--- config.mk ---
export PLATFORM = ihp-sg13g2
export DESIGN_NAME = hazard_ctrl
export DESIGN_NICKNAME = d
export VERILOG_FILES = /design/src/rtl/hazard_ctrl.sv
export SDC_FILE = /design/constraint.sdc
export NUM_CORES = 1
export LEC_CHECK = 0
export BUFFER_PORTS_ARGS = -buffer_cell sg13g2_buf_4
export CORE_MARGIN = 20
export CORE_UTILIZATION = 45
export DETAILED_ROUTE_END_ITERATION = 8
export PLACE_DENSITY = 0.75
export SETUP_SLACK_MARGIN = 0.4
export SLEW_MARGIN = 20
export SYNTH_ARGS = -nofsm -noshare
export SYNTH_HDL_FRONTEND = slang
export SYNTH_SLANG_ARGS = --single-unit
--- constraint.sdc ---
create_clock -name clk -period 1.6 [get_ports clk]
set_input_delay 0.08 -clock clk [delete_from_list [all_inputs] [get_ports clk]]
set_output_delay 0.08 -clock clk [all_outputs]
set_load 0.02 [all_outputs]
--- src/rtl/hazard_ctrl.sv ---
// hazard_ctrl: pipeline hazard controller. It stalls the front end on load-use
// hazards, flushes IF/ID and bubbles ID/EX for FLUSH_CYCLES cycles per control
// redirect, and freezes everything while data memory is waiting.
module hazard_ctrl #(
   parameter int FLUSH_CYCLES = 1
) (
   input  logic        clk,
   input  logic        rst,
   input  logic [4:0]  id_rs,
   input  logic [4:0]  id_rt,
   input  logic        id_uses_rs,
   input  logic        id_uses_rt,
   input  logic        ex_mem_read,
   input  logic [4:0]  ex_rt,
   input  logic        ex_redirect,
   input  logic        ext_stall,
   output logic        pc_write,
   output logic        if_id_write,
   output logic        if_id_flush,
   output logic        id_ex_bubble,
   output logic        id_ex_hold,
   output logic        flushing,
   output logic [15:0] stall_count,
   output logic [15:0] flush_count
);

   localparam logic ST_RUN   = 1'b0;
   localparam logic ST_FLUSH = 1'b1;

   // Bubble cycles still owed after the redirect cycle itself.
   localparam logic [1:0] FLUSH_RELOAD = 2'(FLUSH_CYCLES - 1);
   localparam logic       MULTI_CYCLE  = (FLUSH_CYCLES > 1);

   logic       state;
   logic [1:0] flush_left;
   logic       load_use;

   // A load in EX whose destination (never r0) is read by the instruction in ID.
   assign load_use = ex_mem_read && (ex_rt != 5'd0) &&
                     ((id_uses_rs && (id_rs == ex_rt)) ||
                      (id_uses_rt && (id_rt == ex_rt)));

   // The registered FSM state doubles as the visible flush indicator.
   assign flushing = (state == ST_FLUSH);

   // Control outputs, highest priority first: reset, memory wait, redirect,
   // ongoing flush, load-use stall, normal flow.
   always_comb begin
      pc_write     = 1'b1;
      if_id_write  = 1'b1;
      if_id_flush  = 1'b0;
      id_ex_bubble = 1'b0;
      id_ex_hold   = 1'b0;
      if (rst) begin
         pc_write     = 1'b0;
         if_id_write  = 1'b0;
         if_id_flush  = 1'b1;
         id_ex_bubble = 1'b1;
      end else if (ext_stall) begin
         pc_write    = 1'b0;
         if_id_write = 1'b0;
         id_ex_hold  = 1'b1;
      end else if (ex_redirect || (state == ST_FLUSH)) begin
         if_id_flush  = 1'b1;
         id_ex_bubble = 1'b1;
      end else if (load_use) begin
         pc_write     = 1'b0;
         if_id_write  = 1'b0;
         id_ex_bubble = 1'b1;
      end
   end

   // State, flush down-counter and saturating event counters, same priority
   // order as the outputs; a memory wait freezes all of it, so a redirect
   // presented during the wait is taken only once the wait ends.
   always_ff @(posedge clk) begin
      if (rst) begin
         state       <= ST_RUN;
         flush_left  <= 2'd0;
         stall_count <= 16'd0;
         flush_count <= 16'd0;
      end else if (ext_stall) begin
         state <= state;
      end else if (ex_redirect) begin
         if (flush_count != 16'hFFFF) flush_count <= flush_count + 16'd1;
         if (MULTI_CYCLE) begin
            state      <= ST_FLUSH;
            flush_left <= FLUSH_RELOAD;
         end else begin
            state      <= ST_RUN;
            flush_left <= 2'd0;
         end
      end else if (state == ST_FLUSH) begin
         if (flush_left <= 2'd1) begin
            state      <= ST_RUN;
            flush_left <= 2'd0;
         end else begin
            flush_left <= flush_left - 2'd1;
         end
      end else if (load_use) begin
         if (stall_count != 16'hFFFF) stall_count <= stall_count + 16'd1;
      end
   end

endmodule
==> Word level (Yosys, flattened, before mapping) <==
Cells that the tools add are included.
{ "word_totals": {"output_inout_bits": 38, "inputBits": 22, "register_bits": 35} }
{ "op_classes": {"bitwise": 3, "n_lt_le_gt_ge": 1, "eq_ne": 4, "reduce_logical": 11, "mux": 19, "n_addsub": 3} }
{ "op_table": {"columns": ["op", "count"], "rows": [
  ["16-bit by 1-bit adder with 16-bit output, second input constant", 2],
  ["16-bit != test, second input constant", 2],
  ["1-bit two-way mux", 16],
  ["5-bit == test", 2],
  ["2-bit two-way mux", 3],
  ["5-bit AND reduction", 1],
  ["5-bit nonzero test", 1],
  ["1-bit logical AND", 4],
  ["1-bit NOT", 3],
  ["3-bit AND reduction", 1],
  ["2-bit by 1-bit less-or-equal comparator with 1-bit output, second input constant", 1],
  ["1-bit logical OR", 2],
  ["2-bit AND reduction", 1],
  ["2-bit nonzero test", 1],
  ["2-bit by 1-bit subtractor with 2-bit output, second input constant", 1]
]} }

==> Longest topological paths before layout <==
Gate-level depths: netlist of run 1.
{ "logic_depth": {"ltp_word": 8, "ltp_mapped": 7} }

==> Worst setup path before layout of run 1 <==
No wires, ideal clock.
{ "synth_path": {"path_kind": "flip-flop to flip-flop", "start": "register flush_count[0]", "end": "register flush_count[14]", "slack_ns": 0.341, "arrival_ns": 1.142, "path_stages_with_launch": 6, "synth_period_minus_slack_ns": 1.259, "cell_sequence": "dfrbpq_1 > and4_1 > nand4_1 > nor4_2 > mux2_1 > and2_1"} }
{ "synth_between": {"elab_chain_len": 2, "elab_cells_between_ends": 3, "classes_between": "add/sub (1); eq/ne (1); reduce/logical (1)"} }
{ "synth_lines": {"columns": ["element", "line", "rtl"], "rows": [
  ["from (decl)", "24", "output logic [15:0] flush_count"],
  ["from (signal assigned)", "85", "if (flush_count != 16'hFFFF) flush_count <= flush_count + 16'd1;"],
  ["branches (longest 2 deep; another with 16-bit by 1-bit adder with 16-bit output)", null, null]
]} }
Several ways; the timed one is not identified.
A chain may end at the register's enable or synchronous reset.

==> Final worst setup path of run 1 <==
{ "layout_path": {"start": "register stall_count[14]", "end": "register stall_count[6]"} }
{ "layout_between": {"elab_chain_len": 2} }
{ "layout_lines": {"columns": ["element", "line", "rtl"], "rows": [
  ["from (decl)", "23", "output logic [15:0] stall_count,"],
  ["from (signal assigned)", "101", "if (stall_count != 16'hFFFF) stall_count <= stall_count + 16'd1;"],
  ["16-bit != test", "101", null],
  ["5-bit AND reduction (no source line)", null, null]
]} }
No other way between the ends.

==> results of run 1 <==
[final timing paths]
path,from,end,slack (ns),cells after the start
setup reg to reg,stall_count[14],stall_count[6],0.42,7
setup / recovery,stall_count[14],stall_count[6],0.42,7
hold / removal,rst,stall_count[1],0.02,2
hold reg to reg,flush_left[1],flush_left[1],0.28,2
[cells in the mapped netlist, drive strengths merged, types with 3 or more instances]
cell and count:
and2 4, nand4 9, mux2 14, xnor2 10
a21oi 17, o21ai 8, nor3 15, nand3 7
and4 7, or3 3, buf 9, inv 15
xor2 8, nand2 15, dfrbpq 35, nor2b 12
nor2 36, nor4 13
[cell families (layout without fill, tap and decap cells)]
kind of cell           Yosys count  after routing  synth area share (%)
buffers and inverters           24            119                  3.94
other                            1             35                 0.190
AO/OA/AOI/OAI                   27             27                  6.55
flip-flops                      35             35                  44.8
multiplexers                    14             14                  6.64
XOR/XNOR                        18             18                  6.83
AND/OR/NAND/NOR                126            126                  31.0
[timing repair]
item | 4_1_cts | 5_1_grt
resized for setup | 0 | 23
setup buffers | 3 | 16
pin swaps | 4 | 10
endpoints found under the setup margin | 13 | 29
[per-layer routing]
metal / routed length [µm] / part of all wire (%) / vias up
Metal5: 0 / 0 / -
Metal4: 179 / 2.2 / 0
Metal3: 3410 / 42 / 32
Metal2: 4490 / 56 / 887
Metal1: - / - / 1097
[stage by stage]
stage	power (mW)	worst slack (ns)	cells	area (µm²)
4_1_cts	1.75	0.404	358	5140
3_3_place_gp	1.32	0.298	341	4950
5_1_grt	1.80	0.343	374	5340
3_5_place_dp	1.32	0.262	341	4950
2_1_floorplan	1.26	0.400	279	4080
6_report	1.75	0.416	374	5340
[registers in the layout, indices dropped and copies added (netlist names)]
register     flops
flush_count     16
flush_left       2
flushing         1
stall_count     16
[worst register-to-register path, stage delays in order (launching register included)]
cell and delay, ns:
dfrbpq_1 0.24, and4_1 0.12, nand4_1 0.06, buf_1 0.09
buf_1 0.09, nand3_1 0.12, nor3_1 0.15, mux2_1 0.20
[power by group]
part	total (mW)	switching [mW]	internal [mW]
clock	0.435	0.219	0.216
sequential	1.19	0.00250	1.19
combinational	0.128	0.0669	0.0613
total	1.75	0.288	1.46
[cells in the final DEF (no fill, tap or decap), types with 5 or more instances in the layout]
cell	Yosys	routed
buf_4	0	69
inv_1	15	20
nand4_1	9	9
a21oi_1	17	17
dfrbpq_1	35	19
dfrbpq_2	0	16
o21ai_1	8	8
nand2_1	15	15
and4_1	7	7
nand3_1	7	7
xor2_1	8	8
nor4_2	2	5
xnor2_1	10	10
tiehi	1	35
nor3_1	14	12
mux2_1	14	14
nor4_1	11	8
buf_1	7	24
nor2b_1	11	10
nor2_1	36	36
buf_2	2	6
[cell type report]
| type | count | area [µm²] |
|---|---|---|
| inverters | 15 | 81.6 |
| clock buffers | 9 | 131 |
| clock inverters | 5 | 27.2 |
| fillers | 423 | 2630 |
| tie cells | 35 | 254 |
| multi-input cells | 185 | 2000 |
| flip-flops and latches | 35 | 1740 |
| repair buffers | 90 | 1100 |
==> metrics.yaml, run 1 <==
status:
  outcome: "complete, no violations"
clock_network:
  cts-root-buf: "buf_4"
  cts_max_level: 3
  cts.sinks: 35
  cts_made_buffers: 9
  hold_buffers: 0
  clk_latency_ns: 0.22
  path_clk_slew_ns: 0.04
  max-clock-path-buffers: 2
  cts_tree: "built"
timing:
  drv_slew: 0
  setup_viol: 0
  worst_pin_slew_ns: 0.229
  fmax_mhz: 845
  hold_slack_ns: 0.0214
  finalSetupTns_ns: 0
  hold_viol_final: 0
  drv_fanout: 0
  rsz0062_at_grt: "true"
  fin_crit_ns: 1.18
  relSlewSlack_pct: 90.9
  fin_skew_ns: 0.00312
  finalCritPeriodShare_pct: 74.0
drt:
  drcViolationCount: 0
  firstDrtPassIters: 4
  drt_wl_total_um: 8080
  post_drt_wl_per_cell_um: 21.6
  viasPerCell: 5.39
  vias: 2016
  drtIter0Drc: 165
  antenna_left: 0
synthesis:
  ys_seq_area_share_pct: 44.8
  netlist.area_leader.share_pct: 44.8
  yosysTopAreaCell: "dfrbpq_1"
  synth-seq-cells: 35
  syn_area_mm2: 0.00382
  synthCells: 245
  synth_area_per_cell_um2: 15.6
  synth_area_leaders: "dfrbpq_1 (45%), nor2_1 (6.8%), mux2_1 (6.6%), a21oi_1 (4.0%), xnor2_1 (3.8%)"
  synth_ff_type: "dfrbpq_1"
  ys_types: 28
  yosys_warnings: 1
power:
  peakVddDrop_v: 0.00329
  p_per_area_mw_per_mm2: 328
  p_leak_nw: 191
global_routing:
  grt.overflow.total: 0
  first_global_vias: 1956
  grtUsagemetal4_pct: 0
  antenna_found_initial: 0
  grt_pass1_wl_um: 12200
  grt_start_max_net_pins: 9
  metal2_usage_pct: 16.1
  use_metal3_pct: 9.47
  track_usage_pct: 6.18
  busiest_layer: "Metal2"
die:
  rows: 23
  start_util_pct: 48.0
  core_mm2: 0.00797
  die_area_mm2: 0.0175
  n_tap_cell: 0
  io_pins: 60
  die_w_um: 132
  die_y_um: 132
setup_path:
  cpPeakStageDelay_ns: 0.24
  critPathBufInv: 2
  critPathKind: "reg -> reg"
  path_cells: "and4_1 -> nand4_1 -> buf_1 -> buf_1 -> nand3_1 -> nor3_1 -> mux2_1"
  path_max_fanout: 6
  crit_path_start_kind: "flop"
  crit_path_frequent_cell: "buf_1"
  cp_data_arrival_time_ns: 1.28
  endpoint_kind: "flop"
  cp_slowest_cell: "dfrbpq_1"
  critPathTopFamily: "simple AND/OR/NAND/NOR gates"
  required_ns: 1.70
job:
  drv_cap: 0
placement:
  io_buffers: 59
  hpwl_um: 6220
  gp_congestion: 0.512
finish:
  post-route-util_pct: 67.0
  diodes: 0
  nets: 393
  drive_gt1_share_pct: 27.0
  syn_to_final_growth_pct: 39.6
hold_path:
  hold_class: "in -> reg"
No activity file was read; power rests on OpenSTA's default activity.
==> run 2: changes to the inputs <==
--- a/config.mk
+++ b/config.mk
@@ -9,7 +9,7 @@
 export CORE_MARGIN = 20
 export CORE_UTILIZATION = 45
 export DETAILED_ROUTE_END_ITERATION = 8
-export PLACE_DENSITY = 0.75
+export PLACE_DENSITY = 0.77
 export SETUP_SLACK_MARGIN = 0.4
 export SLEW_MARGIN = 20
 export SYNTH_ARGS = -nofsm -noshare
==> constraint.sdc (replaced) <==
create_clock -name clk -period 1.05 [get_ports clk]
set_input_delay 0.0525 -clock clk [delete_from_list [all_inputs] [get_ports clk]]
set_output_delay 0.0525 -clock clk [all_outputs]
set_load 0.02 [all_outputs]
==> run 2 against run 1 <==
  * The flow now finishes with violations (negative setup slack)
  * Setup slack got worse by 0.68 ns
  * Critical endpoint is now flush_count[2]
  * Count of clock-buffer cells in the layout rose by 2
  * Global-route usage rose by 1.6 points
  * Sequential share of layout area fell by 8.5 points
  * Combinational power rose by 120%
  * Wire length rose by 70%
==> metrics.yaml, run 2 (synthesized netlist as in run 1, its figures left out) <==
setup_path:
  cp_data_arrival_time_ns: 1.40  # +0.12 ns
  critPathTopFamily: "simple AND/OR/NAND/NOR gates"
  critPathBufInv: 3  # +1
  path_max_fanout: 4  # -2
  crit_path_frequent_cell: "buf_2"
  reg2reg_slack_ns: -0.27  # -0.68 ns
  critPathKind: "reg -> reg"
  cp_slowest_cell: "dfrbpq_2"
  crit_path_start_kind: "flop"
  endpoint_kind: "flop"
  path_cells: "buf_2 -> buf_8 -> nand4_1 -> buf_2 -> nor2_2 -> a21oi_2 -> xnor2_1 -> nor2_1"
  required_ns: 1.14  # -0.56 ns
  cpPeakStageDelay_ns: 0.19  # -0.05 ns
placement:
  gp_congestion: 0.529  # +3.2%
  io_buffers: 59  # unchanged
  hpwl_um: 7110  # +14%
timing:
  drv_slew: 0  # unchanged
  rsz0062_at_grt: "true"
  finalSetupTns_ns: -5.13  # -5.13 ns
  finalCritPeriodShare_pct: 125  # +51 points
  relSlewSlack_pct: 91.2  # +0.32 points
  fin_skew_ns: 0.00964  # +0.00652 ns
  setup_viol: 33  # +33
  hold_viol_final: 0  # unchanged
  drv_fanout: 0  # unchanged
  fmax_mhz: 759  # -10%
  fin_crit_ns: 1.32  # +0.133 ns
  setup_ws_ns: -0.267  # -0.683 ns
  worst_pin_slew_ns: 0.221  # -0.00792 ns
clock_network:
  clk_latency_ns: 0.22  # about the same
  cts_made_buffers: 9  # unchanged
  cts.sinks: 35  # unchanged
  cts-root-buf: "buf_4"
  cts_max_level: 3  # unchanged
  path_clk_slew_ns: 0.05  # about the same
  cts_tree: "built"
  max-clock-path-buffers: 2  # unchanged
drt:
  drtIter0Drc: 189  # +15%
  firstDrtPassIters: 5  # +1
  drt_wl_total_um: 13800  # +70%
  drcViolationCount: 0  # unchanged
  viasPerCell: 6.23  # +16%
  post_drt_wl_per_cell_um: 31.2  # +45%
  vias: 2746  # +36%
  antenna_left: 0  # unchanged
die:
  n_tap_cell: 0  # unchanged
  die_y_um: 132  # unchanged
  die_w_um: 132  # unchanged
  die_area_mm2: 0.0175  # unchanged
  rows: 23  # unchanged
  core_mm2: 0.00797  # unchanged
  io_pins: 60  # unchanged
  start_util_pct: 48.0  # unchanged
finish:
  drive_gt1_share_pct: 45.4  # +18 points
  largestRegisters: "flush_count x16, stall_count x16, flush_left x2"
  diodes: 0  # unchanged
  nets: 458  # +17%
  post-route-util_pct: 92.0  # +25 points
  syn_to_final_growth_pct: 91.8
  final_cell_mix: "buf_8 (42), buf_4 (40), buf_1 (38), tiehi (35), dfrbpq_2 (31)"
  final_common_cell: "buf_8"
global_routing:
  grt_pass1_wl_um: 15200  # +24%
  track_usage_pct: 7.75  # +1.6 points
  first_global_vias: 2297  # +17%
  grt.overflow.total: 0  # unchanged
  antenna_found_initial: 0  # unchanged
  grt_start_max_net_pins: 9  # unchanged
power:
  p_comb_share_pct: 10.0  # +2.7 points
  p_sw_mw: 0.499  # +73%
  p_seq_share_pct: 64.8  # -3.1 points
  intPower_mw: 2.30  # +57%
  switching_share_pct: 17.9  # +1.4 points
  p_per_area_mw_per_mm2: 381  # +16%
  p_leak_nw: 146  # -23%
  clkPwrFrac_pct: 25.2  # +0.4 points
  peakVddDrop_v: 0.00552  # +68%
status:
  outcome: "complete, but fails checks"
  violations: "negative setup slack"
job:
  drv_cap: 0  # unchanged
hold_path:
  hold_class: "in -> reg"
run 2: changes by cell type in the layout (fill, tap and decap cells not counted), moves of 8 or more:
cell	before	now
dfrbpq_2	16	31
buf_1	24	38
a21oi_1	17	8
buf_8	0	42
buf_16	0	20
a21oi_2	0	9
dfrbpq_1	19	4
nor3_2	3	11
buf_4	69	40
buf_2	6	25
nor3_1	12	4
run 2: layout make-up:
type                       instances  area, µm²
clock inverter                     5       27.2
tie                               35        254
sequential                        35       1770
clock buffer                      11        145
timing repair buffer             155       2850
inverter                          15       81.6
multi-input combinational        185       2200
fill                             178        635
run 2: metal layers:
layer	global-route usage (%)	up-vias	wire, µm
Metal5	0	-	42
Metal4	0	4	1120
Metal3	10.8	173	4920
Metal2	21.6	1324	7690
Metal1	-	1245	-
run 2: per-stage QoR:
step	setup slack [ns]	hold WS, ns	power [mW]	cells	area (µm²)
after floorplan	-0.147	0.150	1.94	279	4270
after global placement	-0.0943	0.224	2.04	394	5560
after detailed placement	-0.156	0.229	2.04	394	5560
after CTS	-0.113	0.0201	2.75	423	6580
after global routing	-0.323	0.0323	2.87	441	7340
final	-0.267	0.0410	2.80	441	7340
run 2: what timing repair did:
item,in CTS,in global routing
hold endpoints to repair,1,0
setup buffers,12,18
pin swaps,21,22
hold buffers,1,0
endpoints found under the setup margin,63,68
gates resized for setup,100,57
run 2: tightest hold or removal path, delay by kind of cell:
family                 cells  cell delay, ns
AO/OA/AOI/OAI              1            0.05
buffers and inverters      1            0.08
AND/OR/NAND/NOR            1            0.05
run 2: power groups by stage:
stage	Clock [mW]	Sequential, mW	Combinational (mW)
after floorplan	0	1.84	0.0980
after global placement	0	1.83	0.203
after global routing	0.760	1.81	0.294
after detailed placement	0	1.83	0.207
after CTS	0.695	1.81	0.242
final	0.705	1.81	0.278
run 2: path summary, 6_finish.rpt:
check,start,endpoint,cells after the start
min,ext_stall,flush_left[1],3
max,flush_count[2],flush_count[2],8
min reg2reg,flush_count[15],flush_count[15],2
max reg2reg,flush_count[2],flush_count[2],8
==> run 3: changes to the inputs <==
--- a/config.mk
+++ b/config.mk
@@ -9,7 +9,7 @@
 export CORE_MARGIN = 20
 export CORE_UTILIZATION = 45
 export DETAILED_ROUTE_END_ITERATION = 8
-export PLACE_DENSITY = 0.77
+export PLACE_DENSITY = 0.75
 export SETUP_SLACK_MARGIN = 0.4
 export SLEW_MARGIN = 20
 export SYNTH_ARGS = -nofsm -noshare
==> constraint.sdc (replaced) <==
create_clock -name clk -period 1.24 [get_ports clk]
set_input_delay 0.248 -clock clk [delete_from_list [all_inputs] [get_ports clk]]
set_output_delay 0.248 -clock clk [all_outputs]
set_load 0.02 [all_outputs]
==> run 3 against run 2 <==
  * The run still ends with negative setup slack unresolved
  * Count of clock-buffer cells in the layout down 1
  * First-iteration DRC count up 3.2%
  * Total power down 14%
  * Register-to-register slack better by 0.24 ns
  * Hold slack better by 0.12 ns
  * Setup slack better by 0.17 ns
  * Critical path depth up 3
  * Wire length down 6.4%
  * Combinational power down 1%
  * Critical endpoint is now stall_count[13]
==> metrics.yaml, run 3 (synthesized netlist as in run 1, its figures left out) <==
status:
  outcome: "complete, but fails checks"
  violations: "negative setup slack"
power:
  p_leak_nw: 145  # -0.96%
  intPower_mw: 1.97  # -14%
  p_comb_share_pct: 11.3  # +1.3 points
  clkPwrFrac_pct: 25.1  # about the same
  switching_share_pct: 18.4  # +0.57 points
  p_seq_share_pct: 63.6  # -1.2 points
  peakVddDrop_v: 0.00667  # +21%
  p_sw_mw: 0.445  # -11%
  p_per_area_mw_per_mm2: 333  # -13%
finish:
  fin_area_mm2: 0.00725  # -1.1%
  final_cell_mix: "buf_1 (52), buf_4 (36), buf_8 (36), tiehi (35), dfrbpq_2 (33)"
  diodes: 0  # unchanged
  layoutNonFillerInstCount: 434  # -1.6%
  nets: 452  # -1.3%
  drive_gt1_share_pct: 43.3  # -2.0 points
  post-route-util_pct: 91.0  # -1.0 points
  largestRegisters: "flush_count x16, stall_count x16, flush_left x2"
  syn_to_final_growth_pct: 89.7
  final_common_cell: "buf_1"
setup_path:
  critPathBufInv: 6  # +3
  crit_path_frequent_cell: "buf_16"
  r2r_cells: 6  # -2
  required_ns: 1.34  # +0.20 ns
  endpoint_kind: "flop"
  critPathTopFamily: "buffers and inverters"
  critPathKind: "in -> reg"
  path_cells: "buf_16 -> xor2_1 -> nor4_2 -> a22oi_1 -> buf_1 -> buf_2 -> buf_8 -> buf_16 -> buf_16 -> o21ai_1 -> nor2b_1"
  cp_data_arrival_time_ns: 1.44  # +0.04 ns
  path_max_fanout: 8  # +4
  crit_path_start_kind: "input pin"
  crit_cells: 11  # +3
  cp_slowest_cell: "nor4_2"
  cpPeakStageDelay_ns: 0.17  # -0.02 ns
placement:
  hpwl_um: 6790  # -4.5%
  placed_cells: 364  # -7.6%
  dpl_cell_area_mm2: 0.00527  # -5.2%
  io_buffers: 59  # unchanged
  gp_congestion: 0.593  # +12%
clock_network:
  path_clk_slew_ns: 0.05  # about the same
  clk_latency_ns: 0.24  # +0.02 ns
  cts_made_buffers: 9  # unchanged
  cts_tree: "built"
  max-clock-path-buffers: 2  # unchanged
  cts-root-buf: "buf_4"
  cts_max_level: 3  # unchanged
  hold_buffers: 0  # -1
  cts.sinks: 35  # unchanged
die:
  die_w_um: 132  # unchanged
  start_util_pct: 48.0  # unchanged
  die_area_mm2: 0.0175  # unchanged
  rows: 23  # unchanged
  die_y_um: 132  # unchanged
  n_tap_cell: 0  # unchanged
  core_mm2: 0.00797  # unchanged
  io_pins: 60  # unchanged
drt:
  viasPerCell: 6.05  # -2.8%
  antenna_left: 0  # unchanged
  drt_wl_total_um: 12900  # -6.4%
  firstDrtPassIters: 4  # -1
  post_drt_wl_per_cell_um: 29.7  # -4.9%
  drtIter0Drc: 195  # +3.2%
  drcViolationCount: 0  # unchanged
  vias: 2627  # -4.3%
timing:
  fmax_mhz: 745
  setup_ws_ns: -0.102  # +0.165 ns
  drv_slew: 0  # unchanged
  drv_fanout: 0  # unchanged
  hold_slack_ns: 0.162  # +0.121 ns
  fin_crit_ns: 1.34
  rsz0062_at_grt: "true"
  relSlewSlack_pct: 92.0  # +0.86 points
  finalCritPeriodShare_pct: 108
  setup_viol: 19  # -42%
  hold_viol_final: 0  # unchanged
  worst_pin_slew_ns: 0.200  # -0.0215 ns
  fin_skew_ns: 0.00910  # -0.000543 ns
global_routing:
  track_usage_pct: 8.19  # +0.44 points
  antenna_found_initial: 0  # unchanged
  grt_pass1_wl_um: 16000  # +5.5%
  grt.overflow.total: 0  # unchanged
  first_global_vias: 2371  # +3.2%
  grt_start_max_net_pins: 9  # unchanged
hold_path:
  hold_class: "in -> reg"
  hold_depth: 2  # -1
job:
  drv_cap: 0  # unchanged
-- run 3: cell count changes in the layout (fill, tap and decap cells not counted), sizes merged --
cell         previous run  this run
buf                   165       159
dlygate4sd3             1         0
-- run 3: layout make-up --
cell class | count | area, µm²
tie | 35 | 254
sequential | 35 | 1770
fill | 199 | 717
clock buffer | 10 | 138
multi-input combinational | 185 | 2250
timing repair buffer | 149 | 2730
clock inverter | 5 | 27.2
inverter | 15 | 83.5
-- run 3: per-layer routing --
metal	up-vias	GRT usage, %	routed length (µm)
Metal2	1248	21.6	6960
Metal5	-	0	0
Metal3	152	12.2	4970
Metal1	1227	-	-
Metal4	0	0.108	952
-- run 3: through the flow --
stage | setup TNS [ns] | power, mW | worst slack (ns)
after floorplan | -0.0130 | 1.64 | -0.0130
after global placement | -1.57 | 1.72 | -0.139
after global routing | -1.52 | 2.48 | -0.124
final | -0.969 | 2.42 | -0.102
after detailed placement | -1.76 | 1.72 | -0.172
after CTS | -0.00589 | 2.34 | -0.00589
-- run 3: what timing repair did --
| item | 4_1_cts | 5_1_grt |
|---|---|---|
| resized for setup | 106 | 47 |
| setup buffers | 32 | 23 |
| pin swaps | 45 | 22 |
| setup endpoints to repair | 46 | 64 |
-- run 3: worst paths after layout --
check / from / endpoint / slack [ns]
setup / recovery: ex_rt[0] / stall_count[13] / -0.10
setup reg to reg: flush_count[3] / flush_count[14] / -0.03
hold / removal: rst / stall_count[1] / 0.16
hold reg to reg: flush_left[1] / flush_left[1] / 0.28
-- run 3: power by group through the flow --
stage | clock network [mW] | registers (mW) | logic, mW
after floorplan | 0 | 1.56 | 0.0858
after global placement | 0 | 1.55 | 0.167
after detailed placement | 0 | 1.55 | 0.171
after CTS | 0.584 | 1.54 | 0.220
after global routing | 0.652 | 1.53 | 0.290
final | 0.606 | 1.54 | 0.274
